The PDK used here is IHP SG13G2 with a modified .lib file: the timing, capacitance and power values were changed, while the .lef, .gds and wire RC files are unchanged. All results below are for the modified .lib, and differ from what the original PDK gives.

## config.mk

```make
export PLATFORM = ihp-sg13g2
export DESIGN_NAME = font_rom_arbiter_flat
export DESIGN_NICKNAME = d
export VERILOG_FILES = /design/src/rtl/font_rom_arbiter_if.sv /design/src/rtl/font_rom_arbiter.sv /design/src/flat_wrapper.sv
export SDC_FILE = /design/constraint.sdc
export NUM_CORES = 1
export LEC_CHECK = 0
export BUFFER_PORTS_ARGS = -buffer_cell sg13g2_buf_2
export CORE_AREA = 24 24 103 106
export CTS_BUF_LIST = sg13g2_buf_8 sg13g2_buf_16
export CTS_CLUSTER_SIZE = 4
export DETAILED_ROUTE_END_ITERATION = 10
export DIE_AREA = 0 0 127 130
export GPL_TIMING_DRIVEN = 0
export LIB_FILES = /design/modified/sg13g2_stdcell_typ_1p20V_25C.lib
export PLACE_DENSITY = 0.86
export SLEW_MARGIN = 15
export SYNTH_ARGS = -nofsm -noshare
export SYNTH_HDL_FRONTEND = slang
export SYNTH_SLANG_ARGS = --single-unit
```

## constraint.sdc

```tcl
create_clock -name clk -period 1.56 [get_ports clk]
set_clock_uncertainty 0.1 [all_clocks]
set_input_delay 0.078 -clock clk [delete_from_list [all_inputs] [get_ports clk]]
set_output_delay 0.078 -clock clk [all_outputs]
set_load 0.005 [all_outputs]
```

## src/rtl/font_rom_arbiter_if.sv

```systemverilog
// Bus bundle between the three glyph requesters, the shared font ROM and
// the arbiter.
//   en                          machine-ready enable (no new grants when low)
//   req / req_bank / req_car / req_row
//                               per-requester read request and ROM address
//   gnt / rd_valid / rd_data    grant, read-return strobe and returned glyph row
//   overrun                     sticky per-requester starvation flag
//   rom_ad / rom_car / rom_row  address presented to the ROM
//   rom_data                    ROM row data, combinational from rom_*
// The slave modport is the arbiter's view; master is the environment's view.
interface font_rom_arbiter_if;
  logic        en;
  logic [2:0]  req;
  logic [5:0]  req_bank;
  logic [11:0] req_car;
  logic [11:0] req_row;
  logic [2:0]  gnt;
  logic [2:0]  rd_valid;
  logic [7:0]  rd_data;
  logic [2:0]  overrun;
  logic [1:0]  rom_ad;
  logic [3:0]  rom_car;
  logic [3:0]  rom_row;
  logic [7:0]  rom_data;

  modport slave (
    input  en, req, req_bank, req_car, req_row, rom_data,
    output gnt, rd_valid, rd_data, overrun, rom_ad, rom_car, rom_row
  );

  modport master (
    output en, req, req_bank, req_car, req_row, rom_data,
    input  gnt, rd_valid, rd_data, overrun, rom_ad, rom_car, rom_row
  );
endinterface

```

## src/rtl/font_rom_arbiter.sv

```systemverilog
// Round-robin arbiter sharing one font ROM between three glyph requesters
// (0 = hour/timer digits, 1 = date digits, 2 = symbols).
// Ports:
//   clk    pixel clock, all state changes on its rising edge
//   reset  asynchronous, active-low reset
//   bus    font_rom_arbiter_if.slave (request, grant, ROM and return signals)
// A request sampled at edge N is granted from edge N with the winner's
// address on rom_*; the ROM row is captured and returned with rd_valid one
// cycle later. The requester currently granted is skipped at the next edge,
// so a held request never wins twice in a row.
module font_rom_arbiter (
  input  logic              clk,
  input  logic              reset,
  font_rom_arbiter_if.slave bus
);

  typedef enum logic {
    IDLE  = 1'b0,
    GRANT = 1'b1
  } state_e;

  state_e          state_q, state_d;
  logic [1:0]      ptr_q, ptr_d;        // index of the last granted requester
  logic [2:0]      gnt_q, gnt_d;
  logic [2:0]      rd_valid_q, rd_valid_d;
  logic [7:0]      rd_data_q, rd_data_d;
  logic [1:0]      rom_ad_q, rom_ad_d;
  logic [3:0]      rom_car_q, rom_car_d;
  logic [3:0]      rom_row_q, rom_row_d;
  logic [2:0]      overrun_q, overrun_d;
  logic [2:0][1:0] wait_q, wait_d;

  logic [2:0]      eligible;
  logic [2:0][1:0] order;               // order[0] is searched first
  logic            win_found;
  logic [1:0]      win_idx;

  always_comb begin
    // NOTE: every signal written here gets a default first, so no path can
    // leave one unassigned and infer a latch.
    state_d    = IDLE;
    gnt_d      = '0;
    ptr_d      = ptr_q;
    rom_ad_d   = rom_ad_q;
    rom_car_d  = rom_car_q;
    rom_row_d  = rom_row_q;
    win_found  = 1'b0;
    win_idx    = ptr_q;
    wait_d     = wait_q;
    overrun_d  = overrun_q;

    // Only in GRANT is there a current winner to exclude.
    eligible = bus.req & ((state_q == GRANT) ? ~gnt_q : 3'b111);

    case (ptr_q)
      2'd0:    order = {2'd0, 2'd2, 2'd1};
      2'd1:    order = {2'd1, 2'd0, 2'd2};
      default: order = {2'd2, 2'd1, 2'd0};
    endcase

    // Walk the search order backwards so the earliest eligible entry is the
    // last one written and therefore wins.
    for (int k = 2; k >= 0; k--) begin
      if (eligible[order[k]]) begin
        win_found = 1'b1;
        win_idx   = order[k];
      end
    end

    if (bus.en && win_found) begin
      state_d   = GRANT;
      gnt_d     = 3'b001 << win_idx;
      ptr_d     = win_idx;
      rom_ad_d  = bus.req_bank[{win_idx, 1'b0} +: 2];
      rom_car_d = bus.req_car[{win_idx, 2'b00} +: 4];
      rom_row_d = bus.req_row[{win_idx, 2'b00} +: 4];
    end

    // The ROM is addressed by rom_* during the grant cycle, so its output is
    // captured at the edge that ends that cycle.
    rd_valid_d = gnt_q;
    rd_data_d  = (|gnt_q) ? bus.rom_data : rd_data_q;

    for (int i = 0; i < 3; i++) begin
      if (!bus.req[i] || gnt_d[i]) begin
        wait_d[i] = 2'd0;
      end else if (wait_q[i] != 2'd3) begin
        wait_d[i] = wait_q[i] + 2'd1;
      end
      if (wait_d[i] == 2'd3) begin
        overrun_d[i] = 1'b1;
      end
    end
  end

  // NOTE: sequential state uses non-blocking assignments so every flop sees
  // the pre-edge values of the others, independent of statement order.
  always_ff @(posedge clk or negedge reset) begin
    if (!reset) begin
      state_q    <= IDLE;
      ptr_q      <= 2'd2;                 // requester 0 is searched first
      gnt_q      <= '0;
      rd_valid_q <= '0;
      rd_data_q  <= '0;
      rom_ad_q   <= '0;
      rom_car_q  <= '0;
      rom_row_q  <= '0;
      overrun_q  <= '0;
      wait_q     <= '0;
    end else begin
      state_q    <= state_d;
      ptr_q      <= ptr_d;
      gnt_q      <= gnt_d;
      rd_valid_q <= rd_valid_d;
      rd_data_q  <= rd_data_d;
      rom_ad_q   <= rom_ad_d;
      rom_car_q  <= rom_car_d;
      rom_row_q  <= rom_row_d;
      overrun_q  <= overrun_d;
      wait_q     <= wait_d;
    end
  end

  assign bus.gnt      = gnt_q;
  assign bus.rd_valid = rd_valid_q;
  assign bus.rd_data  = rd_data_q;
  assign bus.rom_ad   = rom_ad_q;
  assign bus.rom_car  = rom_car_q;
  assign bus.rom_row  = rom_row_q;
  assign bus.overrun  = overrun_q;

endmodule
```

## src/flat_wrapper.sv

```systemverilog
// flat-port wrapper written by rule: the top's interface ports become plain ports
module font_rom_arbiter_flat 
  (clk, reset, bus_en, bus_req, bus_req_bank, bus_req_car, bus_req_row, bus_rom_data, bus_gnt, bus_rd_valid, bus_rd_data, bus_overrun, bus_rom_ad, bus_rom_car, bus_rom_row);
  font_rom_arbiter_if bus_i ();
  input  logic clk;
  input  logic reset;
  input wire logic [$bits(bus_i.en)-1:0] bus_en;
  input wire logic [$bits(bus_i.req)-1:0] bus_req;
  input wire logic [$bits(bus_i.req_bank)-1:0] bus_req_bank;
  input wire logic [$bits(bus_i.req_car)-1:0] bus_req_car;
  input wire logic [$bits(bus_i.req_row)-1:0] bus_req_row;
  input wire logic [$bits(bus_i.rom_data)-1:0] bus_rom_data;
  output wire logic [$bits(bus_i.gnt)-1:0] bus_gnt;
  output wire logic [$bits(bus_i.rd_valid)-1:0] bus_rd_valid;
  output wire logic [$bits(bus_i.rd_data)-1:0] bus_rd_data;
  output wire logic [$bits(bus_i.overrun)-1:0] bus_overrun;
  output wire logic [$bits(bus_i.rom_ad)-1:0] bus_rom_ad;
  output wire logic [$bits(bus_i.rom_car)-1:0] bus_rom_car;
  output wire logic [$bits(bus_i.rom_row)-1:0] bus_rom_row;
  assign bus_i.en = bus_en;
  assign bus_i.req = bus_req;
  assign bus_i.req_bank = bus_req_bank;
  assign bus_i.req_car = bus_req_car;
  assign bus_i.req_row = bus_req_row;
  assign bus_i.rom_data = bus_rom_data;
  assign bus_gnt = bus_i.gnt;
  assign bus_rd_valid = bus_i.rd_valid;
  assign bus_rd_data = bus_i.rd_data;
  assign bus_overrun = bus_i.overrun;
  assign bus_rom_ad = bus_i.rom_ad;
  assign bus_rom_car = bus_i.rom_car;
  assign bus_rom_row = bus_i.rom_row;
  font_rom_arbiter u_core (.clk(clk), .reset(reset), .bus(bus_i));
endmodule
```

## ihp-sg13g2_excerpts/config.mk

```make
# Some lines of ihp-sg13g2/config.mk
# A value set with ?= is a default, which the design's own settings replace.
export DONT_USE_CELLS += \
sg13g2_lgcp_1 \
sg13g2_sighold \
sg13g2_slgcp_1 \
sg13g2_dfrbp_2
export CORE_MARGIN ?= 17.5
export PLACE_DENSITY ?= 0.65
export MIN_ROUTING_LAYER    ?= Metal2
export MAX_ROUTING_LAYER    ?= Metal5
```

## ihp-sg13g2_excerpts/tech.lef

```lef
# Some lines of ihp-sg13g2/lef/sg13g2_tech.lef
LAYER Metal2
  TYPE ROUTING ;
  DIRECTION VERTICAL ;
  PITCH 0.48 ;
  WIDTH 0.20 ;
END Metal2
LAYER Metal3
  TYPE ROUTING ;
  DIRECTION HORIZONTAL ;
  PITCH 0.42 ;
  WIDTH 0.20 ;
END Metal3
LAYER Metal4
  TYPE ROUTING ;
  DIRECTION VERTICAL ;
  PITCH 0.48 ;
  WIDTH 0.20 ;
END Metal4
LAYER Metal5
  TYPE ROUTING ;
  DIRECTION HORIZONTAL ;
  PITCH 0.42 ;
  WIDTH 0.20 ;
END Metal5
# Some lines of ihp-sg13g2/lef/sg13g2_stdcell.lef
SITE CoreSite
  CLASS CORE ;
  SIZE 0.48 BY 3.78 ;
END CoreSite
```

## ihp-sg13g2_excerpts/setRC.tcl

```tcl
# Some lines of ihp-sg13g2/setRC.tcl
# Resistance in kohm and capacitance in pF, per um of wire. Final timing uses extracted values instead.
set_layer_rc -layer Metal2 -resistance 2.53519E-03 -capacitance 1.69121E-04
set_layer_rc -layer Metal3 -resistance 1.54329E-03 -capacitance 1.82832E-04
set_layer_rc -layer Metal4 -resistance 6.31424E-04 -capacitance 1.66454E-04
set_layer_rc -layer Metal5 -resistance 6.84051E-04 -capacitance 8.57431E-05
set_wire_rc -signal -resistance 2.07259E-03 -capacitance 1.73072E-04
set_wire_rc -clock -resistance 2.48603E-03 -capacitance 1.44812E-04
```

## ihp-sg13g2_excerpts/modified/cells.lib

```liberty
/* Modified .lib (not the original IHP SG13G2 values) */
/* An excerpt, not the whole library; the values are the modified ones that the flow read. Cells:
   for some kinds of gate, the type with the most instances after synthesis (run 1). It also covers
   part of the worst setup path after layout (run 1). Delay tables are given for some arcs of that
   path, cut to the rows and columns near its slews and loads. Where several tables fit an arc's
   edges, the slowest sets its delay; tables that set no delay on this path are left out. Further
   tables are examples, with their first few index points only. Everything else is left out. */
/* /design/modified/sg13g2_stdcell_typ_1p20V_25C.lib (modified) */
library (sg13g2_stdcell_typ_1p20V_25C) {
  delay_model : table_lookup;
  capacitive_load_unit (1,pf);
  leakage_power_unit : "1pW";
  time_unit : "1ns";
  voltage_unit : "1V";
  input_threshold_pct_fall : 50;
  input_threshold_pct_rise : 50;
  nom_voltage : 1.2;
  output_threshold_pct_fall : 50;
  output_threshold_pct_rise : 50;
  slew_lower_threshold_pct_fall : 20;
  slew_lower_threshold_pct_rise : 20;
  slew_upper_threshold_pct_fall : 80;
  slew_upper_threshold_pct_rise : 80;
  power_lut_template (POWER_7x7ds1) {
    variable_1 : input_transition_time;
    variable_2 : total_output_net_capacitance;
  }
  lu_table_template (TIMING_DELAY_7x7ds1) {
    variable_1 : input_net_transition;
    variable_2 : total_output_net_capacitance;
  }
  power_lut_template (passive_POWER_7x1ds1) {
    variable_1 : input_transition_time;
  }
  cell (sg13g2_a21o_1) {
    area : 12.7008;
    cell_leakage_power : 245.359;
    pin (X) {
      direction : "output";
      function : "((A1*A2)+B1)";
    }
    pin (A1) {
      direction : "input";
      capacitance : 0.00388614;
    }
    pin (A2) {
      direction : "input";
      capacitance : 0.0040145;
    }
    pin (B1) {
      direction : "input";
      capacitance : 0.00376323;
    }
  }
  cell (sg13g2_a22oi_1) {
    area : 10.8486;
    pin (Y) {
      direction : "output";
      function : "!((A1*A2)+(B1*B2))";
      timing () {
        related_pin : "B1";
        timing_sense : negative_unate;
        timing_type : combinational;
        when : "(A1 * !A2)";
        cell_rise (TIMING_DELAY_7x7ds1) {
          index_1 ("0.174, 0.3294");
          index_2 ("0.001, 0.0234");
          values ( \
            "0.0954386, 0.228478", \
            "0.120912, 0.282579" \
          );
        }
      }
    }
    pin (A1) {
      direction : "input";
      capacitance : 0.00443816;
    }
    pin (A2) {
      direction : "input";
      capacitance : 0.00442684;
    }
    pin (B1) {
      direction : "input";
      capacitance : 0.00434415;
    }
    pin (B2) {
      direction : "input";
      capacitance : 0.00431201;
    }
  }
  cell (sg13g2_and4_1) {
    area : 14.5152;
    cell_leakage_power : 270.398;
    pin (X) {
      direction : "output";
      function : "(A*B*C*D)";
      timing () {
        related_pin : "A";
        timing_sense : positive_unate;
        timing_type : combinational;
        cell_rise (TIMING_DELAY_7x7ds1) {
          index_1 ("0.0186, 0.0966");
          index_2 ("0.001, 0.0234");
          values ( \
            "0.149056, 0.257611", \
            "0.188457, 0.297911" \
          );
        }
      }
      internal_power () {
        related_pin : "D";
        rise_power (POWER_7x7ds1) {
          index_1 ("0.0186, 0.0966");
          index_2 ("0.001, 0.0234, 0.039");
          values ( \
            "0.0138385, 0.0141642, 0.0142157", \
            "0.0135694, 0.0139789, 0.0140185" \
          );
        }
      }
    }
    pin (A) {
      direction : "input";
      capacitance : 0.00248826;
    }
    pin (B) {
      direction : "input";
      capacitance : 0.00262058;
    }
    pin (C) {
      direction : "input";
      capacitance : 0.00261575;
    }
    pin (D) {
      direction : "input";
      capacitance : 0.00262411;
    }
  }
  cell (sg13g2_buf_1) {
    area : 7.2576;
    cell_leakage_power : 196.364;
    pin (X) {
      direction : "output";
      function : "A";
      timing () {
        related_pin : "A";
        timing_sense : positive_unate;
        timing_type : combinational;
        cell_rise (TIMING_DELAY_7x7ds1) {
          index_1 ("0.0186, 0.0966");
          index_2 ("0.0234, 0.039, 0.0648, 0.108");
          values ( \
            "0.101477, 0.139824, 0.203121, 0.308853", \
            "0.131321, 0.16973, 0.232927, 0.338821" \
          );
        }
      }
    }
    pin (A) {
      direction : "input";
      capacitance : 0.00287451;
    }
  }
  cell (sg13g2_buf_2) {
    area : 9.072;
    pin (X) {
      direction : "output";
      function : "A";
      timing () {
        related_pin : "A";
        timing_sense : positive_unate;
        timing_type : combinational;
        cell_rise (TIMING_DELAY_7x7ds1) {
          index_1 ("0.174, 0.3294, 0.6408");
          index_2 ("0.001, 0.0468");
          values ( \
            "0.103605, 0.167578", \
            "0.134457, 0.202151", \
            "0.176825, 0.253219" \
          );
        }
      }
    }
    pin (A) {
      direction : "input";
      capacitance : 0.00332646;
    }
  }
  cell (sg13g2_dfrbpq_1) {
    area : 48.9888;
    cell_leakage_power : 862.772;
    pin (Q) {
      direction : "output";
      function : "IQ";
      timing () {
        related_pin : "CLK";
        timing_sense : non_unate;
        timing_type : rising_edge;
        cell_rise (TIMING_DELAY_7x7ds1) {
          index_1 ("0.0186, 0.0966");
          index_2 ("0.039, 0.0648, 0.108");
          values ( \
            "0.225141, 0.286231, 0.387841", \
            "0.257664, 0.318449, 0.420127" \
          );
        }
      }
    }
    pin (CLK) {
      direction : "input";
      capacitance : 0.00299125;
      internal_power () {
        rise_power (passive_POWER_7x1ds1) {
          index_1 ("0.0186, 0.0966");
          values ( \
            "0.0113782, 0.0109803" \
          );
        }
      }
    }
    pin (D) {
      direction : "input";
      capacitance : 0.00153319;
    }
    pin (RESET_B) {
      direction : "input";
      capacitance : 0.00549359;
    }
    ff (IQ,IQN) {
      clear : "RESET_B'";
      clocked_on : "CLK";
      next_state : "D";
    }
  }
  cell (sg13g2_inv_1) {
    area : 5.4432;
    cell_leakage_power : 81.9042;
    pin (Y) {
      direction : "output";
      function : "!(A)";
      timing () {
        related_pin : "A";
        timing_sense : negative_unate;
        timing_type : combinational;
        cell_rise (TIMING_DELAY_7x7ds1) {
          index_1 ("0.0186, 0.0966, 0.174");
          index_2 ("0.001, 0.0234");
          values ( \
            "0.0316696, 0.130741", \
            "0.0613434, 0.196164", \
            "0.0761673, 0.247986" \
          );
        }
      }
    }
    pin (A) {
      direction : "input";
      capacitance : 0.00309685;
    }
  }
  cell (sg13g2_mux2_1) {
    area : 18.144;
    cell_leakage_power : 421.24;
    pin (X) {
      direction : "output";
      function : "(!S*A0)+(S*A1)";
      timing () {
        related_pin : "A0";
        timing_sense : positive_unate;
        timing_type : combinational;
        cell_rise (TIMING_DELAY_7x7ds1) {
          index_1 ("0.0186, 0.0966");
          index_2 ("0.001, 0.0234");
          values ( \
            "0.074652, 0.141382", \
            "0.108209, 0.175254" \
          );
        }
      }
    }
    pin (A0) {
      direction : "input";
      capacitance : 0.00269713;
    }
    pin (A1) {
      direction : "input";
      capacitance : 0.00279807;
    }
    pin (S) {
      direction : "input";
      capacitance : 0.0048988;
    }
  }
  cell (sg13g2_nand2_1) {
    area : 7.2576;
    pin (Y) {
      direction : "output";
      function : "!(A*B)";
      timing () {
        related_pin : "A";
        timing_sense : negative_unate;
        timing_type : combinational;
        cell_fall (TIMING_DELAY_7x7ds1) {
          index_1 ("0.0966, 0.174");
          index_2 ("0.001, 0.0234");
          values ( \
            "0.0688106, 0.215279", \
            "0.0855045, 0.261557" \
          );
        }
      }
    }
    pin (A) {
      direction : "input";
      capacitance : 0.00328996;
    }
    pin (B) {
      direction : "input";
      capacitance : 0.00339506;
    }
  }
  cell (sg13g2_nand3_1) {
    area : 9.072;
    cell_leakage_power : 117.699;
    pin (Y) {
      direction : "output";
      function : "!(A*B*C)";
    }
    pin (A) {
      direction : "input";
      capacitance : 0.00328294;
    }
    pin (B) {
      direction : "input";
      capacitance : 0.00343082;
    }
    pin (C) {
      direction : "input";
      capacitance : 0.00339625;
    }
  }
  cell (sg13g2_nor2b_1) {
    area : 9.072;
    cell_leakage_power : 286.568;
    pin (Y) {
      direction : "output";
      function : "!(A+!B_N)";
      timing () {
        related_pin : "A";
        timing_sense : negative_unate;
        timing_type : combinational;
        cell_rise (TIMING_DELAY_7x7ds1) {
          index_1 ("0.0186, 0.0966");
          index_2 ("0.001, 0.0234");
          values ( \
            "0.0360284, 0.17145", \
            "0.0594192, 0.207427" \
          );
        }
      }
    }
    pin (A) {
      direction : "input";
      capacitance : 0.00432675;
    }
    pin (B_N) {
      direction : "input";
      capacitance : 0.00335358;
    }
  }
  cell (sg13g2_o21ai_1) {
    area : 9.072;
    cell_leakage_power : 320.399;
    pin (Y) {
      direction : "output";
      function : "!((A1+A2)*B1)";
      timing () {
        related_pin : "A1";
        timing_sense : negative_unate;
        timing_type : combinational;
        cell_fall (TIMING_DELAY_7x7ds1) {
          index_1 ("0.174, 0.3294");
          index_2 ("0.001, 0.0234, 0.039");
          values ( \
            "0.115054, 0.264061, 0.350788", \
            "0.142682, 0.325823, 0.422337" \
          );
        }
      }
      internal_power () {
        related_pin : "B1";
        rise_power (POWER_7x7ds1) {
          index_1 ("0.0186, 0.0966");
          index_2 ("0.001, 0.0234");
          values ( \
            "0.00153626, 0.00200214", \
            "0.00139714, 0.00178803" \
          );
        }
      }
    }
    pin (A1) {
      direction : "input";
      capacitance : 0.00465274;
    }
    pin (A2) {
      direction : "input";
      capacitance : 0.00461003;
    }
    pin (B1) {
      direction : "input";
      capacitance : 0.00442929;
    }
  }
  cell (sg13g2_or2_1) {
    area : 9.072;
    cell_leakage_power : 265.407;
    pin (X) {
      direction : "output";
      function : "(A+B)";
      timing () {
        related_pin : "A";
        timing_sense : positive_unate;
        timing_type : combinational;
        cell_rise (TIMING_DELAY_7x7ds1) {
          index_1 ("0.0186, 0.0966");
          index_2 ("0.001, 0.0234");
          values ( \
            "0.0862411, 0.187182", \
            "0.143102, 0.244843" \
          );
        }
      }
    }
    pin (A) {
      direction : "input";
      capacitance : 0.00278969;
    }
    pin (B) {
      direction : "input";
      capacitance : 0.00259575;
    }
  }
}
```

(results with the modified .lib)
# The excerpt's cells in the synthesized netlist (run 1)
[synth_cells_by_type]
columns = ["cell", "count", "area_um2"]
rows = [
  ["dfrbpq_1", 36, 1763.6],
  ["o21ai_1", 26, 235.9],
  ["nand3_1", 21, 190.5],
  ["and4_1", 20, 290.3],
  ["buf_1", 12, 87.1],
  ["mux2_1", 8, 145.2],
  ["nor2b_1", 6, 54.4],
  ["inv_1", 6, 32.7],
  ["nand2_1", 5, 36.3],
  ["a21o_1", 4, 50.8],
  ["a22oi_1", 3, 32.5],
  ["buf_2", 2, 18.1],
  ["or2_1", 2, 18.1],
  ["types not in the excerpt (11)", 34, 364.7],
  ["all cells", 185, 3320.2],
]

# Cell delays on the worst setup path of the routed design (run 1)
# Extracted parasitics: loads include the wires, and delays are computed at the effective capacitance, not at the whole load.
[layout_path_start]
path_type = "flip-flop to flip-flop"
launch_clk_at_ns = 0.1552
[layout_path_arcs]
columns = ["cell", "pins", "edges", "input_wire_delay_ns", "in_slew_ns", "load_cap_pF", "arc_delay_ns", "t_out_ns"]
rows = [
  ["dfrbpq_1", "CLK->Q", "rise->rise", 0.0000, 0.0250, 0.0423, 0.2348, 0.3900],
  ["nand2_1", "A->Y", "rise->fall", 0.0013, 0.1499, 0.0186, 0.2114, 0.6027],
  ["a22oi_1", "B1->Y", "fall->rise", 0.0002, 0.1794, 0.0206, 0.2134, 0.8163],
  ["buf_2", "A->X", "rise->rise", 0.0003, 0.1913, 0.0172, 0.1297, 0.9464],
  ["buf_1", "A->X", "rise->rise", 0.0001, 0.0447, 0.0590, 0.1984, 1.1449],
  ["o21ai_1", "A1->Y", "rise->fall", 0.0001, 0.2152, 0.0066, 0.1615, 1.3065],
  ["a21o_1", "A2->X", "fall->fall", 0.0001, 0.0991, 0.0033, 0.1224, 1.4290],
]
[layout_capture]
arrival_ns = 1.4290
required_time_ns = 1.5173
slack_ns = 0.0883

(results with the modified .lib)
==> flow_metrics.tcl, run 1 <==
set metrics [dict create \
    yosysWarningCount 1 \
    rsz0062_at_grt "false" \
    ys_types 24 \
    period_share 0.9434 \
    layout_commonest_cell "buf_2" \
    numClockSinks 36 \
    min_to "u_core.bus.rd_data[2]" \
    clock-root-buffer "buf_8" \
    gr-usage-all-layers 0.07294 \
    synth_seq_cells 36 \
    postCtsSetupBuffers 0 \
    whs_path_depth 2 \
    final_nets 335 \
    final-hold-violation-count 0 \
    maxCapViolations 0 \
    die_height_um 130 \
    placed_area_um2 4101 \
    maxSlewViolCount 0 \
    insertedDiodeCount 0 \
    syn_area_per_cell_um2 17.95 \
    tns_ns 0 \
    postCtsResizedCells 0 \
    dp_slack_ns 0.1892 \
    fill_cells 298 \
    drt_drc_violations_left 0 \
    drt_iter0_markers 165 \
    design_area_um2 4416 \
    synth_top_cell_by_area "dfrbpq_1" \
    p_seq_frac 0.558 \
    io_pins 71 \
    grt_pass1_vias 1824 \
    path_class "reg2reg" \
    place.detailed.hpwl_um 6652 \
    die_width_um 127 \
    p_int_mw 2.186 \
    grt_pass1_wl_um 13250 \
    cts_tree "done" \
    drtPass1Iterations 4 \
    core-area_um2 6249 \
    min-delay-start "bus_rom_data[2]" \
    p_leak_nw 212.1 \
    grt_antenna_before_repair 0 \
    vdd_drop_max_v 0.004296 \
    post-route-util 0.7067 \
    syn_nets 229 \
    via_count 1816 \
    routed_via_density 6.198 \
    p_comb_frac 0.169 \
    timing.slew.headroom 0.8260 \
    routed_wl_um 8749 \
    drive_above_1_share 0.2935 \
    reg2reg_depth 6 \
    areaGrowthSynthToFinish_pct 33.01 \
    p_sw_frac 0.2110 \
    grt_max_degree 9 \
    cts_buffers 9 \
    fmax_mhz 679.5 \
    synth_top_cell_area_share 0.5312 \
    well_tap_count 0 \
    start_util 0.5314 \
    grt.overflow.total 0 \
    status "complete, no violations" \
    regToRegSetupSlack_ns 0.09 \
    clkTransAtPathRegs_ns 0.03 \
    netSwitchingPower_mw 0.5845 \
    synthTopCellsByArea "dfrbpq_1 53%, and4_1 8.7%, o21ai_1 7.1%" \
    cp_max_fo 8 \
    drtAntennaViolNets 0 \
    port-buffer-count 70 \
    crit-reg2reg-launch "u_core.bus.gnt[0]" \
    netlist_area_um2 3320 \
    globalplace.congestion 0.5384 \
    setup_viol 0 \
    critPathArrivalTime_ns 1.43 \
    clock_path_buffers 2 \
    p_clk_frac 0.273 \
    final_cell_mix "72 x buf_2, 36 x dfrbpq_1, 32 x buf_1, 26 x o21ai_1, 21 x nand3_1" \
    core.rowCount 21 \
    startpoint_type "flip-flop" \
    hold_path_class "in2reg" \
    wire_per_inst_um 29.86 \
    dieArea_um2 16510 \
    required_ns 1.52 \
    period_needed_ns 1.472 \
    worst_slew_pin_slew_ns 0.4362 \
    yosysSeqAreaShare 0.5312 \
    worst_hold_slack_ns 0.005150 \
    reg2reg_to "u_core.ptr_q[1]" \
    synth_flop_cell "dfrbpq_1" \
    setup_ws_ns 0.08826 \
    clk_latency_ns 0.16 \
    drv_fanout 0 \
    cts_max_level 3 \
    powerDensity_nw_per_um2 627.3 \
    end_kind "flip-flop" \
    synth_cells 185 \
]
-- how the worst max path moves through the flow --
stage / from / end / slack [ns] / cells after the start
5_1_grt: u_core.bus.gnt[0] / u_core.ptr_q[1] / 0.03 / 6
2_1_floorplan: u_core.ptr_q[1] / u_core.wait_q[2] / 0.49 / 4
3_3_place_gp: u_core.bus.gnt[0] / u_core.wait_q[2] / 0.31 / 4
6_report: u_core.bus.gnt[0] / u_core.ptr_q[1] / 0.09 / 6
3_5_place_dp: u_core.bus.gnt[0] / u_core.ptr_q[1] / 0.19 / 6
4_1_cts: u_core.bus.gnt[0] / u_core.ptr_q[1] / 0.17 / 6
-- stage by stage --
step                instances  power, mW
floorplan                 185      1.766
global placement          255      1.974
detailed placement        275      2.010
CTS                       293      2.769
global route              293      2.874
finish                    293      2.771
-- what timing repair did --
item | in CTS | in global routing
endpoints found under the setup margin | 0 | 0
endpoints found under the hold margin | 5 | 0
hold buffers | 5 | 0
-- sequential cells by signal, summed over array words and instances, names as in the netlist --
name,flops
u_core.bus.rd_data,8
u_core.bus.gnt,3
u_core.bus.rom_row,4
u_core.wait_q,6
u_core.state_q,1
u_core.bus.overrun,3
u_core.ptr_q,2
u_core.bus.rd_valid,3
u_core.bus.rom_ad,2
u_core.bus.rom_car,4
-- layout make-up --
cell class	instances	area [um2]	area share
clock inverter	4	21.77	0.004930
inverter	6	32.66	0.007395
sequential	36	1764	0.3993
timing repair buffer	95	861.8	0.1952
multi-input combinational	129	1419	0.3213
clock buffer	9	212.3	0.04807
buffer	14	105.2	0.02383
-- logic make-up (layout without fill, tap and decap cells) --
| family | count (synthesis) | in the layout | share of synthesized area |
|---|---|---|---|
| AO/OA/AOI/OAI | 37 | 37 | 0.1087 |
| buffers and inverters | 20 | 128 | 0.04153 |
| flip-flops | 36 | 36 | 0.5312 |
| multiplexers | 8 | 8 | 0.04372 |
| AND/OR/NAND/NOR | 84 | 84 | 0.2749 |
-- power by group through the flow --
stage | Combinational [mW] | Clock (mW) | Sequential [mW]
floorplan | 0.221 | 0 | 1.54
global placement | 0.426 | 0 | 1.55
global route | 0.511 | 0.803 | 1.56
CTS | 0.470 | 0.753 | 1.55
finish | 0.469 | 0.756 | 1.55
detailed placement | 0.455 | 0 | 1.56
-- synthesized netlist by cell type (5+ instances only) --
cell type	number
and2_1	6
and3_1	5
and4_1	20
buf_1	12
dfrbpq_1	36
inv_1	6
mux2_1	8
nand2_1	5
nand3_1	21
nand4_1	10
nor2b_1	6
o21ai_1	26
-- metal layers --
metal   up-vias  wire length [um]  GRT usage
Metal1      931                 -          -
Metal2      829              5087     0.2048
Metal3       56              3342    0.09673
Metal4        0               319   0.001647
Metal5        -                 0          0
-- worst max-delay path, cell delays in order (launching register included) --
cell and delay [ns]:
dfrbpq_1 0.23, nand2_1 0.21, a22oi_1 0.21, buf_2 0.13
buf_1 0.20, o21ai_1 0.16, a21o_1 0.12
(Power assumes the default switching activity.)
==> run 2, diff against run 1 <==
--- a/config.mk
+++ b/config.mk
@@ -6,14 +6,13 @@
 export NUM_CORES = 1
 export LEC_CHECK = 0
 export BUFFER_PORTS_ARGS = -buffer_cell sg13g2_buf_2
-export CORE_AREA = 24 24 103 106
+export CORE_AREA = 24 24 131 134
 export CTS_BUF_LIST = sg13g2_buf_8 sg13g2_buf_16
 export CTS_CLUSTER_SIZE = 4
 export DETAILED_ROUTE_END_ITERATION = 10
-export DIE_AREA = 0 0 127 130
+export DIE_AREA = 0 0 155 158
 export GPL_TIMING_DRIVEN = 0
 export LIB_FILES = /design/modified/sg13g2_stdcell_typ_1p20V_25C.lib
-export PLACE_DENSITY = 0.86
 export SLEW_MARGIN = 15
 export SYNTH_ARGS = -nofsm -noshare
 export SYNTH_HDL_FRONTEND = slang
(results with the modified .lib)
==> flow_metrics.tcl, run 2 (synthesis gave the netlist of run 1 again) <==
set metrics [dict create \
    core-area_um2 11280 \
    rsz0062_at_grt "false" \
    grt_antenna_before_repair 0 \
    worst_slew_pin_slew_ns 0.4261 \
    dieArea_um2 24490 \
    final-seq-area_um2 1764 \
    setup_viol 0 \
    final_cell_mix "72 x buf_2, 36 x dfrbpq_1, 31 x buf_1, 26 x o21ai_1, 21 x nand3_1" \
    well_tap_count 0 \
    grt_pass1_wl_um 13360 \
    grt.overflow.total 0 \
    cts_tree "done" \
    startpoint_type "flip-flop" \
    path_buf_inv 2 \
    cpPeakStageDelay_ns 0.22 \
    hold_path_class "in2reg" \
    route.metal3.wl_um 3868 \
    drt_iter0_markers 104 \
    highest_layer "Metal4" \
    critPathArrivalTime_ns 1.34 \
    multi_input_area_um2 1419 \
    tns_ns 0 \
    postCtsSetupBuffers 0 \
    port-buffer-count 70 \
    cts_hold_buf 8 \
    gr-usage-all-layers 0.05130 \
    die_width_um 155 \
    drv_fanout 0 \
    cts_max_level 3 \
    maxSlewViolCount 0 \
    period_needed_ns 1.385 \
    core.rowCount 28 \
    powerDensity_nw_per_um2 619.4 \
    routed_wl_um 8781 \
    fmax_mhz 721.9 \
    largest_reg_flops 8 \
    clkTransAtPathRegs_ns 0.02 \
    setup_ws_ns 0.1747 \
    p_leak_nw 589.3 \
    numClockSinks 36 \
    grt_max_degree 9 \
    drive_above_1_share 0.2915 \
    wire_per_inst_um 29.77 \
    period_share 0.8880 \
    crit_family "compound AO/OA/AOI/OAI gates" \
    drt_drc_violations_left 0 \
    io_pins 71 \
    place.detailed.hpwl_um 7139 \
    vdd_drop_max_v 0.009012 \
    maxCapViolations 0 \
    end_kind "flip-flop" \
    fill_cells 736 \
    reg2reg_depth 6 \
    final_nets 337 \
    timing.slew.headroom 0.8301 \
    dr_wl_metal4_um 133 \
    grt_pass1_vias 1923 \
    routed_via_density 5.993 \
    areaGrowthSynthToFinish_pct 34.26 \
    whs_path_depth 2 \
    cts_buffers 9 \
    worst-path-stages 6 \
    clock-root-buffer "buf_8" \
    drtPass1Iterations 4 \
    clock_path_buffers 2 \
    via_count 1768 \
    postCtsResizedCells 0 \
    drtAntennaViolNets 0 \
    start_util 0.2944 \
    crit_chain "nand2_2 -> a22oi_1 -> buf_2 -> buf_1 -> o21ai_1 -> a21o_1" \
    drt-metal2-wl_um 4779 \
    clk_latency_ns 0.16 \
    status "complete, no violations" \
    insertedDiodeCount 0 \
    cp_slowest_cell "dfrbpq_1" \
    die_height_um 158 \
    path_class "reg2reg" \
    required_ns 1.52 \
    cp_max_fo 8 \
    final-hold-violation-count 0 \
    globalplace.congestion 0.5223 \
    layout_commonest_cell "buf_2" \
    dp_slack_ns 0.1962 \
]
## run 2: changes by cell type in the layout (fill, tap and decap cells not counted), sizes merged
cell         previous run  this run
dlygate4sd3             5         8
buf                   113       112
## run 2: final timing paths
kind | to | slack (ns) | from
max reg2reg | u_core.ptr_q[1] | 0.17 | u_core.state_q
max in group asynchronous | u_core.bus.rom_car[3] | 0.52 | reset
min in group asynchronous | u_core.bus.rom_car[0] | 0.32 | reset
min reg2reg | u_core.bus.rd_valid[1] | 0.12 | u_core.bus.gnt[1]
max | u_core.ptr_q[1] | 0.17 | u_core.state_q
min | u_core.bus.rd_data[3] | 0.008 | bus_rom_data[3]
## run 2: final cells by class
class / count / area share
clock inverters: 4 / 0.004884
clock buffers: 9 / 0.04762
repair buffers: 97 / 0.2027
inverters: 6 / 0.007326
flip-flops and latches: 36 / 0.3956
plain buffers: 14 / 0.02361
multi-input cells: 129 / 0.3183
## run 2: where the power goes
group / internal, mW / switching (mW) / total, mW
clock network: 0.468 / 0.280 / 0.748
registers: 1.48 / 0.0639 / 1.55
logic: 0.240 / 0.228 / 0.468
## run 2: metal layers
layer | global-route usage | vias to the layer above
Metal1 | - | 935
Metal2 | 0.1302 | 800
Metal3 | 0.08106 | 33
Metal4 | 0 | 0
Metal5 | 0 | -
## run 2: metrics by stage
stage	cells	cell area, um2	hold WS, ns	utilization	power, mW
after detailed placement	274	4093	0.1192	0.3629	2.016
after global routing	295	4458	0.004710	0.3953	2.882
after global placement	255	3955	0.1189	0.3507	1.987
after CTS	295	4458	0.005517	0.3953	2.782
after floorplan	185	3320	0.06046	-	1.766
final	295	4458	0.008061	0.3953	2.761
==> run 3, diff against run 2 <==
--- a/config.mk
+++ b/config.mk
@@ -6,13 +6,14 @@
 export NUM_CORES = 1
 export LEC_CHECK = 0
 export BUFFER_PORTS_ARGS = -buffer_cell sg13g2_buf_2
-export CORE_AREA = 24 24 131 134
+export CORE_AREA = 24 24 103 106
 export CTS_BUF_LIST = sg13g2_buf_8 sg13g2_buf_16
 export CTS_CLUSTER_SIZE = 4
 export DETAILED_ROUTE_END_ITERATION = 10
-export DIE_AREA = 0 0 155 158
-export GPL_TIMING_DRIVEN = 0
+export DIE_AREA = 0 0 127 130
+export GPL_TIMING_DRIVEN = 1
 export LIB_FILES = /design/modified/sg13g2_stdcell_typ_1p20V_25C.lib
+export PLACE_DENSITY = 0.86
 export SLEW_MARGIN = 15
 export SYNTH_ARGS = -nofsm -noshare
 export SYNTH_HDL_FRONTEND = slang
(results with the modified .lib)
==> flow_metrics.tcl, run 3 (synthesis gave the netlist of run 1 again) <==
set metrics [dict create \
    status "complete, no violations" \
    core.rowCount 21 \
    reg2reg_to "u_core.bus.rom_row[3]" \
    via_count 1767 \
    routed_via_density 6.178 \
    total_power_mw 2.755 \
    place.detailed.hpwl_um 6186 \
    insertedDiodeCount 0 \
    hold_path_class "in2async" \
    die_height_um 130 \
    grt_pass1_wl_um 12080 \
    final-seq-area_um2 1764 \
    final_nets 328 \
    setup_viol 0 \
    areaGrowthSynthToFinish_pct 32.40 \
    port-buffer-count 70 \
    critPathArrivalTime_ns 1.31 \
    end_kind "flip-flop" \
    grt_max_degree 9 \
    dp_slack_ns 0.2360 \
    path_class "reg2reg" \
    start_util 0.5314 \
    worst_slew_pin_slew_ns 0.4052 \
    timing.slew.headroom 0.8384 \
    cp_max_fo 8 \
    setup_ws_ns 0.1925 \
    maxSlewViolCount 0 \
    reg2reg_depth 6 \
    core-area_um2 6249 \
    fmax_mhz 731.3 \
    startpoint_type "flip-flop" \
    tns_ns 0 \
    grt.overflow.total 0 \
    dieArea_um2 16510 \
    drive_above_1_share 0.2972 \
    final_cell_mix "70 x buf_2, 36 x dfrbpq_1, 26 x o21ai_1, 23 x buf_1, 21 x nand3_1" \
    grt_pass1_vias 1744 \
    cts_tree "done" \
    cts_hold_buf 8 \
    die_width_um 127 \
    maxCapViolations 0 \
    postCtsResizedCells 0 \
    globalplace.congestion 0.5374 \
    powerDensity_nw_per_um2 626.7 \
    largest_reg_flops 8 \
    postCtsSetupBuffers 0 \
    wire_per_inst_um 28.63 \
    routed_wl_um 8188 \
    layout_commonest_cell "buf_2" \
    drt_iter0_markers 117 \
    clock-root-buffer "buf_8" \
    period_needed_ns 1.368 \
    drt_drc_violations_left 0 \
    regToRegSetupSlack_ns 0.19 \
    well_tap_count 0 \
    vdd_drop_max_v 0.003694 \
    cts_max_level 3 \
    p_leak_nw 217.7 \
    drv_fanout 0 \
    clkTransAtPathRegs_ns 0.02 \
    clk_latency_ns 0.16 \
    dp.cells 265 \
    gr-usage-all-layers 0.06843 \
    period_share 0.8766 \
    rsz0062_at_grt "false" \
    required_ns 1.51 \
    drtPass1Iterations 4 \
    io_pins 71 \
    fill_cells 284 \
    crit-reg2reg-launch "u_core.state_q" \
    numClockSinks 36 \
    cts_buffers 9 \
    grt_antenna_before_repair 0 \
    final-hold-violation-count 0 \
    multi_input_area_um2 1419 \
    drtAntennaViolNets 0 \
    clock_path_buffers 2 \
    stdcell_count 286 \
]
==> run 3: changes by cell type in the layout (fill, tap and decap cells not counted), sizes merged <==
cell and delta:
buf -9
==> run 3: worst max-delay path by stage <==
| stage | startpoint | to | slack (ns) | depth (start not counted) |
|---|---|---|---|---|
| CTS | u_core.state_q | u_core.wait_q[5] | 0.22 | 5 |
| detailed placement | u_core.state_q | u_core.wait_q[5] | 0.24 | 5 |
| global placement | bus_req[2] | u_core.bus.rom_ad[1] | 0.28 | 7 |
| floorplan | u_core.ptr_q[1] | u_core.wait_q[2] | 0.49 | 4 |
| global route | u_core.state_q | u_core.wait_q[4] | 0.11 | 5 |
| finish | u_core.state_q | u_core.bus.rom_row[3] | 0.19 | 6 |
==> run 3: layout make-up <==
type / count / share of cell area
clock inverter: 4 / 0.004953
clock buffer: 9 / 0.04829
sequential: 36 / 0.4012
timing repair buffer: 102 / 0.2154
multi-input combinational: 129 / 0.3227
inverter: 6 / 0.007429
==> run 3: worst max-delay path: stages, from the launching register on <==
cell      delay, ns
dfrbpq_1       0.21
nand2_2        0.14
buf_1          0.12
a22oi_1        0.21
buf_1          0.23
o21ai_1        0.14
nand4_1        0.10
==> run 3: layer usage <==
layer | vias to the layer above | global-route usage | routed length, um
Metal1 | 920 | - | -
Metal2 | 808 | 0.1897 | 4659
Metal3 | 39 | 0.09194 | 3271
Metal4 | 0 | 0.002470 | 256
Metal5 | - | 0 | 0
==> run 3: report_power, final <==
part / internal [mW] / switching, mW
clock network: 0.468 / 0.286
registers: 1.48 / 0.0665
logic: 0.232 / 0.221
total: 2.18 / 0.573
==> run 3: per-stage QoR <==
stage	hold WS, ns	cell area (um2)	util
2_1_floorplan	0.06046	3320	-
3_3_place_gp	0.1193	4032	0.6452
3_5_place_dp	0.1182	4032	0.6452
4_1_cts	0.001081	4396	0.7035
5_1_grt	0.01019	4396	0.7035
6_report	0.01490	4396	0.7035
